File: src/rtl/exc_ctrl_pkg.sv
// ---------------------------------------------------------------------------
// exc_ctrl_pkg
// Shared WiscSP13 definitions for the commit-point exception responder.
//   PC_W               : program counter width
//   CNT_W              : width of the flush window counter (FLUSH_CYCLES 1..7)
//   EXC_VECTOR_DEFAULT : SIIC handler entry point
//   state_e            : responder state (RUN / FLUSH / HALT)
// ---------------------------------------------------------------------------
package exc_ctrl_pkg;

   localparam int PC_W  = 16;
   localparam int CNT_W = 3;

   localparam logic [PC_W-1:0] EXC_VECTOR_DEFAULT = 16'h0002;

   typedef enum logic [1:0] {
      RUN   = 2'd0,
      FLUSH = 2'd1,
      HALT  = 2'd2
   } state_e;

endpackage : exc_ctrl_pkg

File: src/rtl/exc_ctrl_flush_timer.sv
// ---------------------------------------------------------------------------
// flush_timer
// Loadable down-counter that times the pipeline squash window after a
// redirect. The count freezes while the memory system stalls.
// Ports:
//   clk, rst    : clock, asynchronous active-high reset
//   load_i      : load load_val_i (issued together with a redirect)
//   load_val_i  : window length in non-stalled cycles
//   freeze_i    : hold the count (mem_stall)
//   force_i     : hold flush high regardless of the count (halted)
//   busy_o      : count is non-zero
//   expire_o    : the current cycle is the last flush cycle
//   flush_o     : registered squash output
// ---------------------------------------------------------------------------
module flush_timer
   import exc_ctrl_pkg::*;
(
   input  logic             clk,
   input  logic             rst,
   input  logic             load_i,
   input  logic [CNT_W-1:0] load_val_i,
   input  logic             freeze_i,
   input  logic             force_i,
   output logic             busy_o,
   output logic             expire_o,
   output logic             flush_o
);

   logic [CNT_W-1:0] cnt_q, cnt_d;
   logic             flush_q, flush_d;

   // NOTE: every signal written here gets a default first, so no path leaves
   // it unassigned and no latch is inferred.
   always_comb begin
      cnt_d = cnt_q;
      if (load_i) begin
         cnt_d = load_val_i;
      end else if ((cnt_q != '0) && !freeze_i) begin
         cnt_d = cnt_q - CNT_W'(1);
      end
      // flush is registered from the next count, so it rises in the same
      // cycle as the redirect pulse and drops right after the last count.
      flush_d = force_i || (cnt_d != '0);
   end

   // NOTE: sequential state uses non-blocking assignments only; the reset
   // branch is asynchronous so a mid-window reset clears flush immediately.
   always_ff @(posedge clk or posedge rst) begin
      if (rst) begin
         cnt_q   <= '0;
         flush_q <= 1'b0;
      end else begin
         cnt_q   <= cnt_d;
         flush_q <= flush_d;
      end
   end

   assign busy_o   = (cnt_q != '0);
   assign expire_o = (cnt_q == CNT_W'(1)) && !freeze_i;
   assign flush_o  = flush_q;

endmodule : flush_timer

File: src/rtl/exc_ctrl.sv
// ---------------------------------------------------------------------------
// exc_ctrl
// Commit-point exception / RTI responder for the WiscSP13 pipeline. Acts on
// HALT, SIIC and RTI once they commit: saves/restores EPC, issues a one-cycle
// PC redirect, squashes younger instructions, and latches the halted state.
// Parameters:
//   EXC_VECTOR   : handler entry PC loaded on SIIC
//   FLUSH_CYCLES : non-stalled cycles flush stays high after a redirect (1..7)
// Ports:
//   clk, rst                      : clock, asynchronous active-high reset
//   commit_valid/halt/exception/rti, commit_pc_plus2 : committing instruction
//   mem_stall                     : nothing commits, flush window freezes
//   redirect, redirect_pc         : one-cycle PC redirect and its target
//   flush                         : squash stages younger than commit
//   epc                           : saved return PC
//   in_handler                    : inside an SIIC handler
//   halted, nested_err            : sticky terminal flags
// ---------------------------------------------------------------------------
module exc_ctrl
   import exc_ctrl_pkg::*;
#(
   parameter logic [PC_W-1:0] EXC_VECTOR   = EXC_VECTOR_DEFAULT,
   parameter int unsigned     FLUSH_CYCLES = 3
) (
   input  logic            clk,
   input  logic            rst,
   input  logic            commit_valid,
   input  logic            commit_halt,
   input  logic            commit_exception,
   input  logic            commit_rti,
   input  logic [PC_W-1:0] commit_pc_plus2,
   input  logic            mem_stall,
   output logic            redirect,
   output logic [PC_W-1:0] redirect_pc,
   output logic            flush,
   output logic [PC_W-1:0] epc,
   output logic            in_handler,
   output logic            halted,
   output logic            nested_err
);

   state_e          state_q, state_d;
   logic            redirect_q, redirect_d;
   logic [PC_W-1:0] redirect_pc_q, redirect_pc_d;
   logic [PC_W-1:0] epc_q, epc_d;
   logic            in_handler_q, in_handler_d;
   logic            halted_q, halted_d;
   logic            nested_q, nested_d;
   logic            timer_load;
   logic            timer_busy;
   logic            timer_expire;
   logic            accept;

   // Commits only count in RUN and when memory is not stalling.
   assign accept = (state_q == RUN) && commit_valid && !mem_stall;

   always_comb begin
      state_d       = state_q;
      redirect_d    = 1'b0;
      redirect_pc_d = redirect_pc_q;
      epc_d         = epc_q;
      in_handler_d  = in_handler_q;
      halted_d      = halted_q;
      nested_d      = nested_q;
      timer_load    = 1'b0;

      unique case (state_q)
         RUN: begin
            if (accept) begin
               // Priority: halt > exception > rti.
               if (commit_halt) begin
                  state_d  = HALT;
                  halted_d = 1'b1;
               end else if (commit_exception) begin
                  if (in_handler_q) begin
                     // SIIC inside the handler is unrecoverable; EPC keeps
                     // the original return address for post-mortem.
                     state_d  = HALT;
                     halted_d = 1'b1;
                     nested_d = 1'b1;
                  end else begin
                     state_d       = FLUSH;
                     epc_d         = commit_pc_plus2;
                     in_handler_d  = 1'b1;
                     redirect_d    = 1'b1;
                     redirect_pc_d = EXC_VECTOR;
                     timer_load    = 1'b1;
                  end
               end else if (commit_rti && in_handler_q) begin
                  state_d       = FLUSH;
                  in_handler_d  = 1'b0;
                  redirect_d    = 1'b1;
                  redirect_pc_d = epc_q;
                  timer_load    = 1'b1;
               end
               // RTI outside a handler falls through as a NOP.
            end
         end
         FLUSH: begin
            if (timer_expire || !timer_busy) begin
               state_d = RUN;
            end
         end
         HALT: begin
            state_d = HALT;
         end
         default: begin
            state_d = RUN;
         end
      endcase
   end

   always_ff @(posedge clk or posedge rst) begin
      if (rst) begin
         state_q       <= RUN;
         redirect_q    <= 1'b0;
         redirect_pc_q <= '0;
         epc_q         <= '0;
         in_handler_q  <= 1'b0;
         halted_q      <= 1'b0;
         nested_q      <= 1'b0;
      end else begin
         state_q       <= state_d;
         redirect_q    <= redirect_d;
         redirect_pc_q <= redirect_pc_d;
         epc_q         <= epc_d;
         in_handler_q  <= in_handler_d;
         halted_q      <= halted_d;
         nested_q      <= nested_d;
      end
   end

   flush_timer u_flush_timer (
      .clk        (clk),
      .rst        (rst),
      .load_i     (timer_load),
      .load_val_i (CNT_W'(FLUSH_CYCLES)),
      .freeze_i   (mem_stall),
      .force_i    (state_d == HALT),
      .busy_o     (timer_busy),
      .expire_o   (timer_expire),
      .flush_o    (flush)
   );

   assign redirect    = redirect_q;
   assign redirect_pc = redirect_pc_q;
   assign epc         = epc_q;
   assign in_handler  = in_handler_q;
   assign halted      = halted_q;
   assign nested_err  = nested_q;

endmodule : exc_ctrl

File: config.mk
export PLATFORM = asap7
export DESIGN_NAME = exc_ctrl
export DESIGN_NICKNAME = d
export VERILOG_FILES = /design/src/rtl/exc_ctrl_pkg.sv /design/src/rtl/exc_ctrl_flush_timer.sv /design/src/rtl/exc_ctrl.sv
export SDC_FILE = /design/constraint.sdc
export NUM_CORES = 1
export LEC_CHECK = 0
export ABC_AREA = 1
export BUFFER_PORTS_ARGS = -buffer_cell BUFx2_ASAP7_75t_R
export CAP_MARGIN = 20
export CORE_ASPECT_RATIO = 0.9
export CORE_UTILIZATION = 54
export CORNER = BC
export DETAILED_ROUTE_END_ITERATION = 8
export GPL_TIMING_DRIVEN = 0
export PLACE_DENSITY = 0.81
export SYNTH_ARGS = -nofsm -noshare
export SYNTH_HDL_FRONTEND = slang
export SYNTH_SLANG_ARGS = --single-unit
File: constraint.sdc
# times in ps, capacitances in fF
create_clock -name clk -period 220 [get_ports clk]
set_input_delay 22 -clock clk [delete_from_list [all_inputs] [get_ports clk]]
set_output_delay 22 -clock clk [all_outputs]
set_load 1 [all_outputs]
==> results by stage, run 1 <==
Outcome:
- The flow ran to the end, and the final reports show no timing, DRC or antenna violations.

Global routing:
- The number of global-route vias before repair was 2032.
- Entering global routing, the biggest net connects 22 pins.
- The global-route wire length before repair is 895 microns.
- Across every metal layer, demand over resource in global routing totals 0.0742.
- Global routing finished with a remaining overflow of 0.

CTS:
- Clock tree synthesis selected as its root buffer the cell BUFx2.
- CTS saw 42 sinks.
- The H-tree was split into 2 levels.
- The longest clock path from root to sink contains 2 buffers.
- Clock-pin slew was measured on the worst setup and hold paths at 26 ps.
- The TritonCTS clock tree is built.
- The number of gates resized after CTS is 0.
- Once the clock tree was built, the setup fixing pass inserted 0 buffers.
- At the later pin of the worst-skew pair, clock insertion delay measures 39 ps.
- TritonCTS created 5 clock buffers.

STA:
- The final critical-path required period is 197 ps.
- The post-route clock period utilization is 0.897.
- On the final layout, the worst clock skew is roughly 3.3 ps.
- Setup violations remaining at the end of the flow were counted as 0.
- The count of final hold-check violations was 0.
- The relative slew slack is 0.807.
- At the pin with the least slew margin, the transition time is 61.9 ps.
- The worst hold margin is 3.79 ps.
- The post-route setup TNS is 0 ps.
- Setup repair after global routing left no endpoint under its margin.
- Static timing analysis puts the maximum clock frequency at 5070 MHz.
- The max-slew violation count is 0.

Pwr:
- The part of the power in combinational logic is 0.182.
- Of the total power, the clock network draws 0.371.
- Summed over all nets, the switching power comes to 0.147 mW.
- The power per cell area is 11300 nW/um^2.
- The worst-case vdd ir drop is about 0.0033 V.
- Summed over all cells, the static leakage comes to 24.4 nW.
- The switching part of the total is 0.304.
- Cell internal power was estimated by the tool at roughly 0.34 mW.
- Of the total power, registers draw 0.446.

Route:
- In the routed design, unresolved DRC markers number 0.
- After detailed routing, the total wire length is 547 microns.
- After detailed routing, the average wire length per cell comes to roughly 1.3 microns.
- The detailed router finished its first iteration with 15 violations.
- Detailed routing inserted a total of about 2100 vias.
- The number of iterations in the first detailed-routing pass is 3.
- The detail route stage leaves a number of antenna-violating nets equal to 0.
- The average via count per standard cell is about 5.2.

Final layout:
- In the layout the commonest cells are 84 x BUFx2, 53 x NOR2x1, 45 x INVx1.
- In the final layout, the share of cells above drive strength 1 is 0.321.
- The commonest non-fill, non-tap cell in the layout is BUFx2.
- The number of antenna diodes in the final layout is 0.
- From synthesis to final layout, the design area changed by 31.8%.
- At the end of the flow, the number of nets in the layout was 377.

Logic synthesis:
- Counting flops and latches in the post-synthesis netlist gives 42.
- DFFASRHQNx1 takes more of the synthesized area than any other cell.
- Summing every instance area after synthesis gives ~33 sq um.
- In the synthesized netlist, the number of instances is 227.
- In this run, distinct cell masters in the synthesized netlist total 23.
- Among all flip-flop cells after synthesis, the most frequent one is DFFASRHQNx1.
- The average cell area after synthesis is 0.144 sq um.
- After synthesis, the cell types taking the most area are DFFASRHQNx1 49%, NOR2x1 14%, AOI21x1 6.4%.
- For this run, the number of Yosys warnings is 1.
- Of the post-synthesis cell area, the dominant cell type holds 0.488.
- The share of the Yosys chip area taken by registers is 0.488.
- For this run, asynchronously set or reset flops after synthesis account for 1.00.

Setup path:
- Walking the worst path, the cells encountered are NAND2x1, NOR3x1, NAND3x1, BUFx3, NOR2x1, NOR2x1.
- The cell depth of the worst flop-to-flop path is 6.
- In this run the critical register-to-register path is launched from state_q[1]$_DFF_PP0_.
- Data on the critical path arrives at its endpoint at 224 ps.
- The largest individual stage delay along the critical path comes from the cell DFFASRHQNx1.
- The cell type with the highest occurrence count on the critical path is NOR2x1.
- Along the worst path, the maximum fanout reaches 10.
- The kind of start point of the critical path is a flip-flop.
- The number of buffers and inverters on the critical path is 1.
- In this run the register-to-register setup slack is 23 ps.
- The endpoint of the worst-slack reg-to-reg timing path is epc[15]$_DFFE_PP0P_.
- The largest stage delay on the critical path is 54 ps.
- The capturing element type of the critical path is a flip-flop.
- By startpoint and endpoint, the worst setup path is classified as flip-flop to flip-flop.
- Broken down by cell family, the worst path's largest delay share belongs to simple AND/OR/NAND/NOR gates.
- The endpoint required time on the critical path is 246 ps.

Placement:
- The placed wire-length estimate after detailed placement is 451 microns.
- The congestion estimate from routability-driven global placement came to 0.528.
- The number of I/O port buffers is 59.

Hold path:
- The endpoint with the worst hold slack is epc[12]$_DFFE_PP0P_.
- The origin of the worst min-delay path is commit_pc_plus2[12].
- The tightest min-delay check is of the primary input to flip-flop type.
- Along the worst hold path, the cell count comes to 4.

Floorplanning:
- The core box area is around 59 sq um.
- In this run the horizontal extent of the chip is 10.2 microns.
- The initial utilization of the core area, before any placement, comes to 0.549.
- The floorplan die height is around 9.4 microns.
- The floorplan die area is 95.5 sq um.
- The number of top-level pins is 60.
- The standard-cell row count is 27.

Flow run:
- The number of max-cap violations is 0.
how the worst max path moves through the flow:
| stage | startpoint | endpoint | slack (ps) | cells after the start |
|---|---|---|---|---|
| finish | state_q[1]$_DFF_PP0_ | epc[15]$_DFFE_PP0P_ | 23 | 6 |
| global route | state_q[1]$_DFF_PP0_ | epc[13]$_DFFE_PP0P_ | 16 | 6 |
| CTS | state_q[1]$_DFF_PP0_ | epc[1]$_DFFE_PP0P_ | 25 | 6 |
| detailed placement | state_q[1]$_DFF_PP0_ | epc[1]$_DFFE_PP0P_ | 30 | 6 |
| global placement | state_q[1]$_DFF_PP0_ | epc[11]$_DFFE_PP0P_ | 29 | 6 |
| floorplan | state_q[1]$_DFF_PP0_ | epc[0]$_DFFE_PP0P_ | 43 | 6 |
cells by family (layout without fill, tap and decap cells):
| logic type | Yosys count | after routing | synth area share |
|---|---|---|---|
| AO/OA/AOI/OAI | 43 | 43 | 0.150 |
| buffers and inverters | 55 | 142 | 0.0961 |
| flip-flops | 42 | 42 | 0.488 |
| other | 1 | 42 | 0.00134 |
| AND/OR/NAND/NOR | 86 | 86 | 0.265 |
power groups by stage:
stage	clock network (mW)	logic, mW	registers, mW
after floorplan	0	0.0621	0.223
after global placement	0	0.0762	0.224
after detailed placement	0	0.0807	0.223
after CTS	0.183	0.0877	0.217
after global routing	0.190	0.0928	0.217
final	0.180	0.0884	0.217
synthesized netlist by cell type (2+ instances only):
master	number
NOR2x1	53
INVx1	45
DFFASRHQNx1	42
AOI21x1	18
OAI21x1	18
NAND2x1	14
NAND2x2	12
AO21x1	5
BUFx3	3
AND2x2	2
BUFx2	2
BUFx6f	2
cell type report:
type,instances,area (sq um)
sequential,42,15.9
clock buffer,8,0.889
fill,352,16.5
tie,42,1.84
multi-input combinational,129,13.5
inverter,46,2.06
timing repair buffer,79,6.11
buffer,9,1.08
tap,54,1.57
flip-flops by register name (all words and copies together), names as in the netlist:
| signal | cells |
|---|---|
| epc | 16 |
| redirect_pc | 16 |
| u_flush_timer.cnt_q | 3 |
| state_q | 2 |
| halted | 1 |
| in_handler | 1 |
| nested_err | 1 |
| redirect | 1 |
| u_flush_timer.flush_o | 1 |
tightest hold or removal path: cells and delay by family:
kind	cells	cell delay, ps
AND/OR/NAND/NOR	2	13
buffers and inverters	2	23
per-stage QoR:
step / power (mW) / cells / util / setup WS [ps] / area, sq um
3_5_place_dp: 0.304 / 383 / 0.686 / 29.8 / 40.8
6_report: 0.485 / 409 / 0.723 / 22.6 / 43.0
4_1_cts: 0.487 / 409 / 0.723 / 24.8 / 43.0
2_1_floorplan: 0.285 / 268 / - / 42.8 / 34.4
3_3_place_gp: 0.300 / 381 / 0.678 / 29.2 / 40.3
5_1_grt: 0.499 / 409 / 0.723 / 16.1 / 43.0
layer usage:
layer  wire length (microns)  up-vias  GRT usage
M3                       251      113      0.134
M5                        27        0     0.0309
M1                         -      883          -
M2                       213     1099      0.167
M7                         0        -          0
M6                         0        0          0
M4                        54       34     0.0356
repair_timing:
item	4_1_cts	5_1_grt
hold buffers	18	0
setup endpoints to repair	0	0
hold endpoints to repair	22	0
No activity file was read; power rests on OpenSTA's default activity.
==> run 2, diff against run 1 <==
- CELL_PAD_IN_SITES_DETAIL_PLACEMENT: unset -> 0
- CELL_PAD_IN_SITES_GLOBAL_PLACEMENT: unset -> 1
- CORE_UTILIZATION: 54 -> 44
- CTS_BUF_LIST: unset -> BUFx4_ASAP7_75t_R
- PLACE_DENSITY: 0.81 -> 0.83
==> results by stage, run 2 (synthesis results as in run 1) <==
STA:
- The worst hold margin was 2.62 ps (-1.17 ps).
- The post-route setup TNS is 0 ps (unchanged).
- The relative slew slack is 0.573 (-0.234).
- The final critical-path required period was 195 ps (-2.02 ps).
- The maximum clock frequency is 5120 MHz (+1.0%).
- The worst-case setup margin in the final layout is 24.6 ps (+2.02 ps).
- The clock skew after layout is 2.98 ps (-0.290 ps).
- The count of final hold-check violations came to 0 (unchanged).
- Setup repair after global routing left no endpoint under its margin.
- The post-route clock period utilization is 0.888 (-0.00917).
- The transition time at the pin with the least slew margin is 137 ps (+74.9 ps).
- The number of endpoints failing setup at the final stage is 0 (unchanged).
- The max-slew violation count is 0 (unchanged).

Route:
- The total via count in the routed design came to 2117 (-0.56%).
- The number of DRC markers after the initial detailed-route iteration came to 51 (+36).
- The total length of routed M4 wires is 55 microns (+1.9%).
- The average via count per standard cell came to 5.16 (-0.81%).
- The average wire per standard cell is 1.35 microns (+1.0%).
- The post-detailed-route DRC marker count came to 0 (unchanged).
- The sum of routed wire length over all layers is 554 microns (+1.3%).
- The routed length on M3 is 238 microns (-5.2%).
- The number of iterations in the first detailed-routing pass was 2 (-1).
- The M2 wire length is 231 microns (+8.5%).
- The antenna violation net count after detailed routing was 0 (unchanged).

Global routing:
- The total global-route track usage is 0.0660 (-0.00817).
- The number of global-route vias before repair is 2082 (+2.5%).
- The global-route wire length before repair is 947 microns (+5.8%).
- The pin count of the biggest net entering global routing came to 23 (+4.5%).
- The aggregate global routing overflow was 0 (unchanged).

CTS:
- The total number of clock tree sinks is 42 (unchanged).
- The insertion delay to the later sink of the worst-skew pair is 42 ps (+3 ps).
- The total number of H-tree levels was 2 (unchanged).
- The number of buffers on the longest clock path is 2 (unchanged).
- The TritonCTS clock tree is built.
- The clock slew at the register clock pins of the worst setup and hold paths is 18 ps (-8 ps).
- The total setup buffers inserted after CTS is 0 (unchanged).
- The root buffer cell is BUFx4.
- The number of clock buffers inserted by TritonCTS is 5 (unchanged).

Setup path:
- The type of the worst setup path is flip-flop to flip-flop.
- The endpoint required time on the critical path was 249 ps (+2 ps).
- STA classifies the critical path startpoint as a flip-flop.
- The largest fanout on the critical path is 10 (unchanged).
- The data arrival time of the worst path is 224 ps (about the same).
- The capturing element type of the critical path is a flip-flop.

Outcome:
- The flow ran to the end, and the final reports show no timing, DRC or antenna violations.

Placement:
- The worst setup timing slack at the placement stage is 29.0 ps (-0.812 ps).
- The number of placed cells counting well taps is 386 (+0.78%).
- The placed wire-length estimate after detailed placement is 456 microns (+1.0%).
- The number of I/O port buffers was 59 (unchanged).
- The global placer's final weighted congestion is 0.527 (-0.21%).

Floorplanning:
- The floorplan die area was 113 sq um (+18%).
- The starting density of the core is 0.462 (-0.0868).
- The core box area is 70.6 sq um (+19%).
- The floorplan die height is 10.2 microns (+8.5%).
- The standard-cell row count is 29 (+7.4%).
- The number of top-level pins is 60 (unchanged).
- The horizontal extent of the die is 11.1 microns (+8.7%).

Final layout:
- The antenna diode instance count is 0 (unchanged).
- The post-synthesis to final-layout area growth is 30.7%.
- The commonest non-fill, non-tap cell in the layout is BUFx2.
- The count of nets after finishing is 374 (-0.80%).
- The number of fill cells is 437 (+24%).
- The library cells used most frequently in the layout, excluding fill and tap cells, are 77 x BUFx2, 53 x NOR2x1, 45 x INVx1.
- The number of standard cells in the final layout excluding fillers is 410 (+0.24%).
- The share of layout cells above drive strength 1 came to 0.315 (-0.00579).

Pwr:
- The net switching power figure was 0.149 mW (+0.96%).
- The sequential share of power is 0.461 (+0.015).
- The worst-case vdd ir drop came to 0.00399 V (+19%).
- The total leakage power is 24.0 nW (-1.7%).
- The power per cell area is 11100 nW/um^2 (-1.9%).
- The clock network power share came to 0.357 (-0.014).
- The part of the power in combinational logic was 0.182 (about the same).
- The internal power is 0.323 mW (-4.3%).
- The switching part of the total came to 0.315 (+0.0114).

Flow run:
- The number of max-cap violations is 0 (unchanged).

Hold path:
- The path category of the worst min-delay check is primary input to flip-flop.
==> run 2: changes by cell type in the layout (fill, tap and decap cells not counted), sizes merged <==
cell / previous run / this run
BUF: 96 / 92
INV: 46 / 47
==> run 2: power groups by stage <==
| stage | registers [mW] | clock network [mW] | logic [mW] |
|---|---|---|---|
| final | 0.217 | 0.169 | 0.0861 |
| after global routing | 0.218 | 0.180 | 0.0911 |
| after CTS | 0.218 | 0.171 | 0.0860 |
| after detailed placement | 0.224 | 0 | 0.0796 |
| after global placement | 0.224 | 0 | 0.0767 |
| after floorplan | 0.223 | 0 | 0.0621 |
==> run 2: path summary, 6_finish.rpt <==
kind                                             from                         endpoint  slack (ps)  cells past startpoint
min in group asynchronous                         rst  u_flush_timer.flush_o$_DFF_PP0_          10                      2
max in group asynchronous                         rst               epc[5]$_DFFE_PP0P_         147                      3
min                                commit_pc_plus2[3]               epc[3]$_DFFE_PP0P_           3                      4
max reg2reg                      state_q[1]$_DFF_PP0_              epc[13]$_DFFE_PP0P_          25                      6
min reg2reg                redirect_pc[5]$_DFFE_PP0P_       redirect_pc[5]$_DFFE_PP0P_          38                      1
max                              state_q[1]$_DFF_PP0_              epc[13]$_DFFE_PP0P_          25                      6
==> run 2: worst max-delay path: stages (launching register included) <==
cell and delay [ps]:
DFFASRHQNx1 52, NAND2x1 20, NOR3x1 20, NAND3x1 35, BUFx3 33, NOR2x1 12, NOR2x1 8
==> run 2: routing by layer <==
metal | up-vias | share of wire | GRT usage
M7 | - | 0 | 0
M3 | 117 | 0.43 | 0.115
M5 | 0 | 0.052 | 0.0249
M1 | 877 | - | -
M4 | 32 | 0.099 | 0.0315
M6 | 0 | 0 | 0
M2 | 1091 | 0.42 | 0.155
==> run 2: layout make-up <==
cell class              instances  area, sq um  area share
tie cells                      42         1.84      0.0431
inverters                      46         2.06      0.0482
clock buffers                   7        0.714      0.0168
repair buffers                 76         5.73       0.134
well taps                      58         1.69      0.0397
plain buffers                   9         1.08      0.0253
clock inverters                 1       0.0729     0.00171
flip-flops and latches         42         15.9       0.374
multi-input cells             129         13.5       0.317
==> run 2: repair_timing <==
action,CTS,global route
endpoints found under the hold margin,16,0
resized for setup,0,0
hold buffers,16,0
==> run 2: metrics by stage <==
stage               area (sq um)  utilization  power, mW
floorplan                   34.4            -      0.285
global placement            40.4        0.572      0.301
detailed placement          40.7        0.576      0.303
CTS                         42.6        0.604      0.474
global route                42.6        0.604      0.489
finish                      42.6        0.604      0.472
==> run 3, diff against run 2 <==
- ABC_AREA: 1 -> 0
- CORE_UTILIZATION: 44 -> 43
==> results by stage, run 3 <==
CTS:
- The number of clock buffers inserted by TritonCTS is 5 (unchanged).
- The TritonCTS clock tree is built.
- The number of buffers on the longest clock path is 2 (unchanged).
- The total number of clock tree sinks was 42 (unchanged).
- The clock slew at the register clock pins of the worst setup and hold paths is 18 ps (about the same).
- The total number of H-tree levels is 2 (unchanged).
- The root buffer cell is BUFx4.
- The total setup buffers inserted after CTS is 0 (unchanged).
- The insertion delay to the later sink of the worst-skew pair is 41 ps (about the same).

Placement:
- The placed wire-length estimate after detailed placement is 372 microns (-18%).
- The number of I/O port buffers is 59 (unchanged).
- The number of placed cells counting well taps was 329 (-15%).
- The global placer's final weighted congestion is 0.539 (+2.3%).

STA:
- The max-slew violation count is 0 (unchanged).
- Setup repair after global routing left no endpoint under its margin.
- The maximum clock frequency is 5460 MHz (+6.7%).
- The number of endpoints failing setup at the final stage is 0 (unchanged).
- The post-route clock period utilization is 0.832 (-0.0560).
- The final critical-path required period came to 183 ps (-12.3 ps).
- The post-route setup TNS was 0 ps (unchanged).
- The count of final hold-check violations is 0 (unchanged).
- The clock skew after layout is 2.08 ps (-0.900 ps).
- The relative slew slack is 0.569 (-0.00409).
- The transition time at the pin with the least slew margin was 138 ps (+1.31 ps).

Setup path:
- The endpoint required time on the critical path is 249 ps (about the same).
- The worst flop-to-flop path startpoint is in_handler$_DFFE_PP0P_.
- The critical path goes through NAND2x1, OR5x1, BUFx6f, BUFx6f, NAND2x1, OA21x2.
- The worst-case register-to-register setup slack is 37 ps (+12 ps).
- The data arrival time of the worst path is 212 ps (-12 ps).
- The worst setup path is captured at a flip-flop.
- The cell depth of the worst flop-to-flop path is 6 (unchanged).
- The largest stage delay on the critical path is 56 ps (+4 ps).
- The highest-delay cell along the critical path is DFFASRHQNx1.
- The type of the worst setup path is flip-flop to flip-flop.
- The worst setup path is launched from a flip-flop.
- The cell family contributing the most delay on the critical path is simple AND/OR/NAND/NOR gates.
- The buffering stage count on the worst path with inverters included is 2 (+1).
- The largest fanout on the critical path is 10 (unchanged).
- The endpoint of the worst-slack reg-to-reg timing path is epc[12]$_DFFE_PP0P_.

Route:
- The average via count per standard cell is 5.28 (+2.3%).
- The average wire per standard cell is 1.41 microns (+4.6%).
- The post-detailed-route DRC marker count is 0 (unchanged).
- The number of iterations in the first detailed-routing pass is 3 (+1).
- The total via count in the routed design is 1864 (-12%).
- The sum of routed wire length over all layers is 499 microns (-9.9%).
- The antenna violation net count after detailed routing is 0 (unchanged).
- The number of DRC markers after the initial detailed-route iteration is 33 (-35%).

Logic synthesis:
- The synthesized netlist cell count came to 174 (-23%).
- Yosys attributes the largest share of cell area to DFFASRHQNx1 58%, OAI22x1 8.0%, INVx1 7.3%.
- The number of warnings reported in the yosys synthesis log is 1 (unchanged).
- The count of distinct cell types in the synthesized netlist is 25 (+8.7%).
- The fraction of post-synthesis cell area in the top cell type by area is 0.581 (+0.0927).
- The number of register bits inferred by synthesis is 42 (unchanged).
- The sequential cell area fraction in the yosys report is 0.581 (+0.0927).
- The post-synthesis async set-or-reset flop share came to 1.00 (unchanged).
- Counting instances in the post-synthesis netlist gives the leading cell types as 46 x INVx1, 42 x DFFASRHQNx1, 21 x NAND2x1, 16 x OA21x2, 15 x OAI22x1.
- Among all cell types in the netlist, the one instantiated most often is INVx1.
- The most used flip-flop cell after synthesis is DFFASRHQNx1.
- The average cell area after synthesis is 0.158 sq um (+9.6%).
- The total standard cell area after synthesis is 27.4 sq um (-16%).
- Of all cell types, the one taking the most synthesized area is DFFASRHQNx1.

Global routing:
- The global-route wire length before repair is 822 microns (-13%).
- The aggregate global routing overflow was 0 (unchanged).
- The number of global-route vias before repair is 1829 (-12%).
- The total global-route track usage is 0.0660 (about the same).
- The pin count of the biggest net entering global routing is 23 (unchanged).

Final layout:
- From synthesis to final layout, the design area changed by 35.8%.
- The number of standard cells in the final layout excluding fillers is 353 (-14%).
- The count of nets after finishing is 322 (-14%).
- The antenna diode instance count was 0 (unchanged).
- The share of layout cells above drive strength 1 is 0.378 (+0.0626).
- In the layout the commonest cells are 76 x BUFx2, 46 x INVx1, 42 x DFFASRHQNx1, 42 x TIEHIx1, 21 x NAND2x1.
- The number of fill cells came to 394 (-9.8%).
- The library cell used most frequently in the layout, excluding fill and tap cells, is BUFx2.

Floorplanning:
- The core box area is 61.0 sq um (-14%).
- The number of top-level pins is 60 (unchanged).
- The horizontal extent of the die was 10.4 microns (-6.0%).
- The starting density of the core is 0.449 (-0.0127).
- The floorplan die height is 9.57 microns (-5.8%).
- The floorplan die area came to 99.7 sq um (-11%).
- The standard-cell row count is 27 (-6.9%).

Hold path:
- The endpoint with the worst hold slack is in_handler$_DFFE_PP0P_.
- The tightest min-delay check is of the primary input to flip-flop type.
- The number of cells on the worst hold path is 3 (-1).
- The origin of the worst min-delay path is commit_exception.

Outcome:
- The run finished with clean final reports.

Pwr:
- The power per cell area is 29600 nW/um^2 (+170%).
- The worst-case vdd ir drop is 0.00653 V (+64%).
- The total leakage power came to 19.9 nW (-17%).

Flow run:
- The number of max-cap violations was 0 (unchanged).
run 3: worst max path at each step:
| stage | cells after the start | from | endpoint |
|---|---|---|---|
| 6_report | 6 | in_handler$_DFFE_PP0P_ | epc[12]$_DFFE_PP0P_ |
| 5_1_grt | 6 | in_handler$_DFFE_PP0P_ | epc[12]$_DFFE_PP0P_ |
| 4_1_cts | 6 | in_handler$_DFFE_PP0P_ | epc[12]$_DFFE_PP0P_ |
| 3_5_place_dp | 6 | in_handler$_DFFE_PP0P_ | epc[12]$_DFFE_PP0P_ |
| 3_3_place_gp | 6 | in_handler$_DFFE_PP0P_ | epc[13]$_DFFE_PP0P_ |
| 2_1_floorplan | 6 | in_handler$_DFFE_PP0P_ | epc[11]$_DFFE_PP0P_ |
run 3: area by class of cell:
type,instances,area (sq um),area share
flip-flops and latches,42,15.9,0.428
well taps,54,1.57,0.0423
clock buffers,5,0.510,0.0137
clock inverters,2,0.131,0.00353
inverters,46,2.01,0.0541
plain buffers,8,1.25,0.0337
multi-input cells,77,8.18,0.220
repair buffers,77,5.80,0.156
tie cells,42,1.84,0.0494
run 3: timing repair:
item	in CTS	in global routing
resized for setup	0	0
hold endpoints to repair	17	0
hold buffers	17	0
run 3: power breakdown:
group / leakage, nW / internal, mW / switching [mW]
sequential: 5.13 / 0.453 / 0.111
combinational: 14.3 / 0.233 / 0.157
clock: 0.462 / 0.0586 / 0.0906
run 3: cells by family (layout without fill, tap and decap cells):
logic type,after synthesis,count (layout),synth area share
buffers and inverters,54,138,0.119
flip-flops,42,42,0.581
AO/OA/AOI/OAI,41,41,0.180
AND/OR/NAND/NOR,36,36,0.118
other,1,42,0.00160
run 3: tightest hold or removal path, cell delays in order:
cell	delay [ps]
BUFx2	14
NAND2x1	13
NAND2x1	7
run 3: metrics by stage:
step / hold slack, ps / util / area (sq um) / power [mW] / setup slack [ps]
after global placement: 36.9 / 0.575 / 35.1 / 0.956 / 41.4
after CTS: 0.316 / 0.610 / 37.2 / 1.11 / 36.8
after detailed placement: 37.5 / 0.579 / 35.3 / 0.961 / 41.3
after global routing: 0.0883 / 0.610 / 37.2 / 1.15 / 31.7
final: 0.888 / 0.610 / 37.2 / 1.10 / 36.9
after floorplan: 26.9 / - / 29.2 / 0.800 / 50.2
run 3: routing by layer:
layer / wire, microns / GRT usage / up-vias
M1: - / - / 748
M7: 0 / 0 / -
M6: 0 / 0 / 0
M5: 32 / 0.0301 / 0
M3: 244 / 0.135 / 97
M4: 39 / 0.0283 / 39
M2: 182 / 0.131 / 980
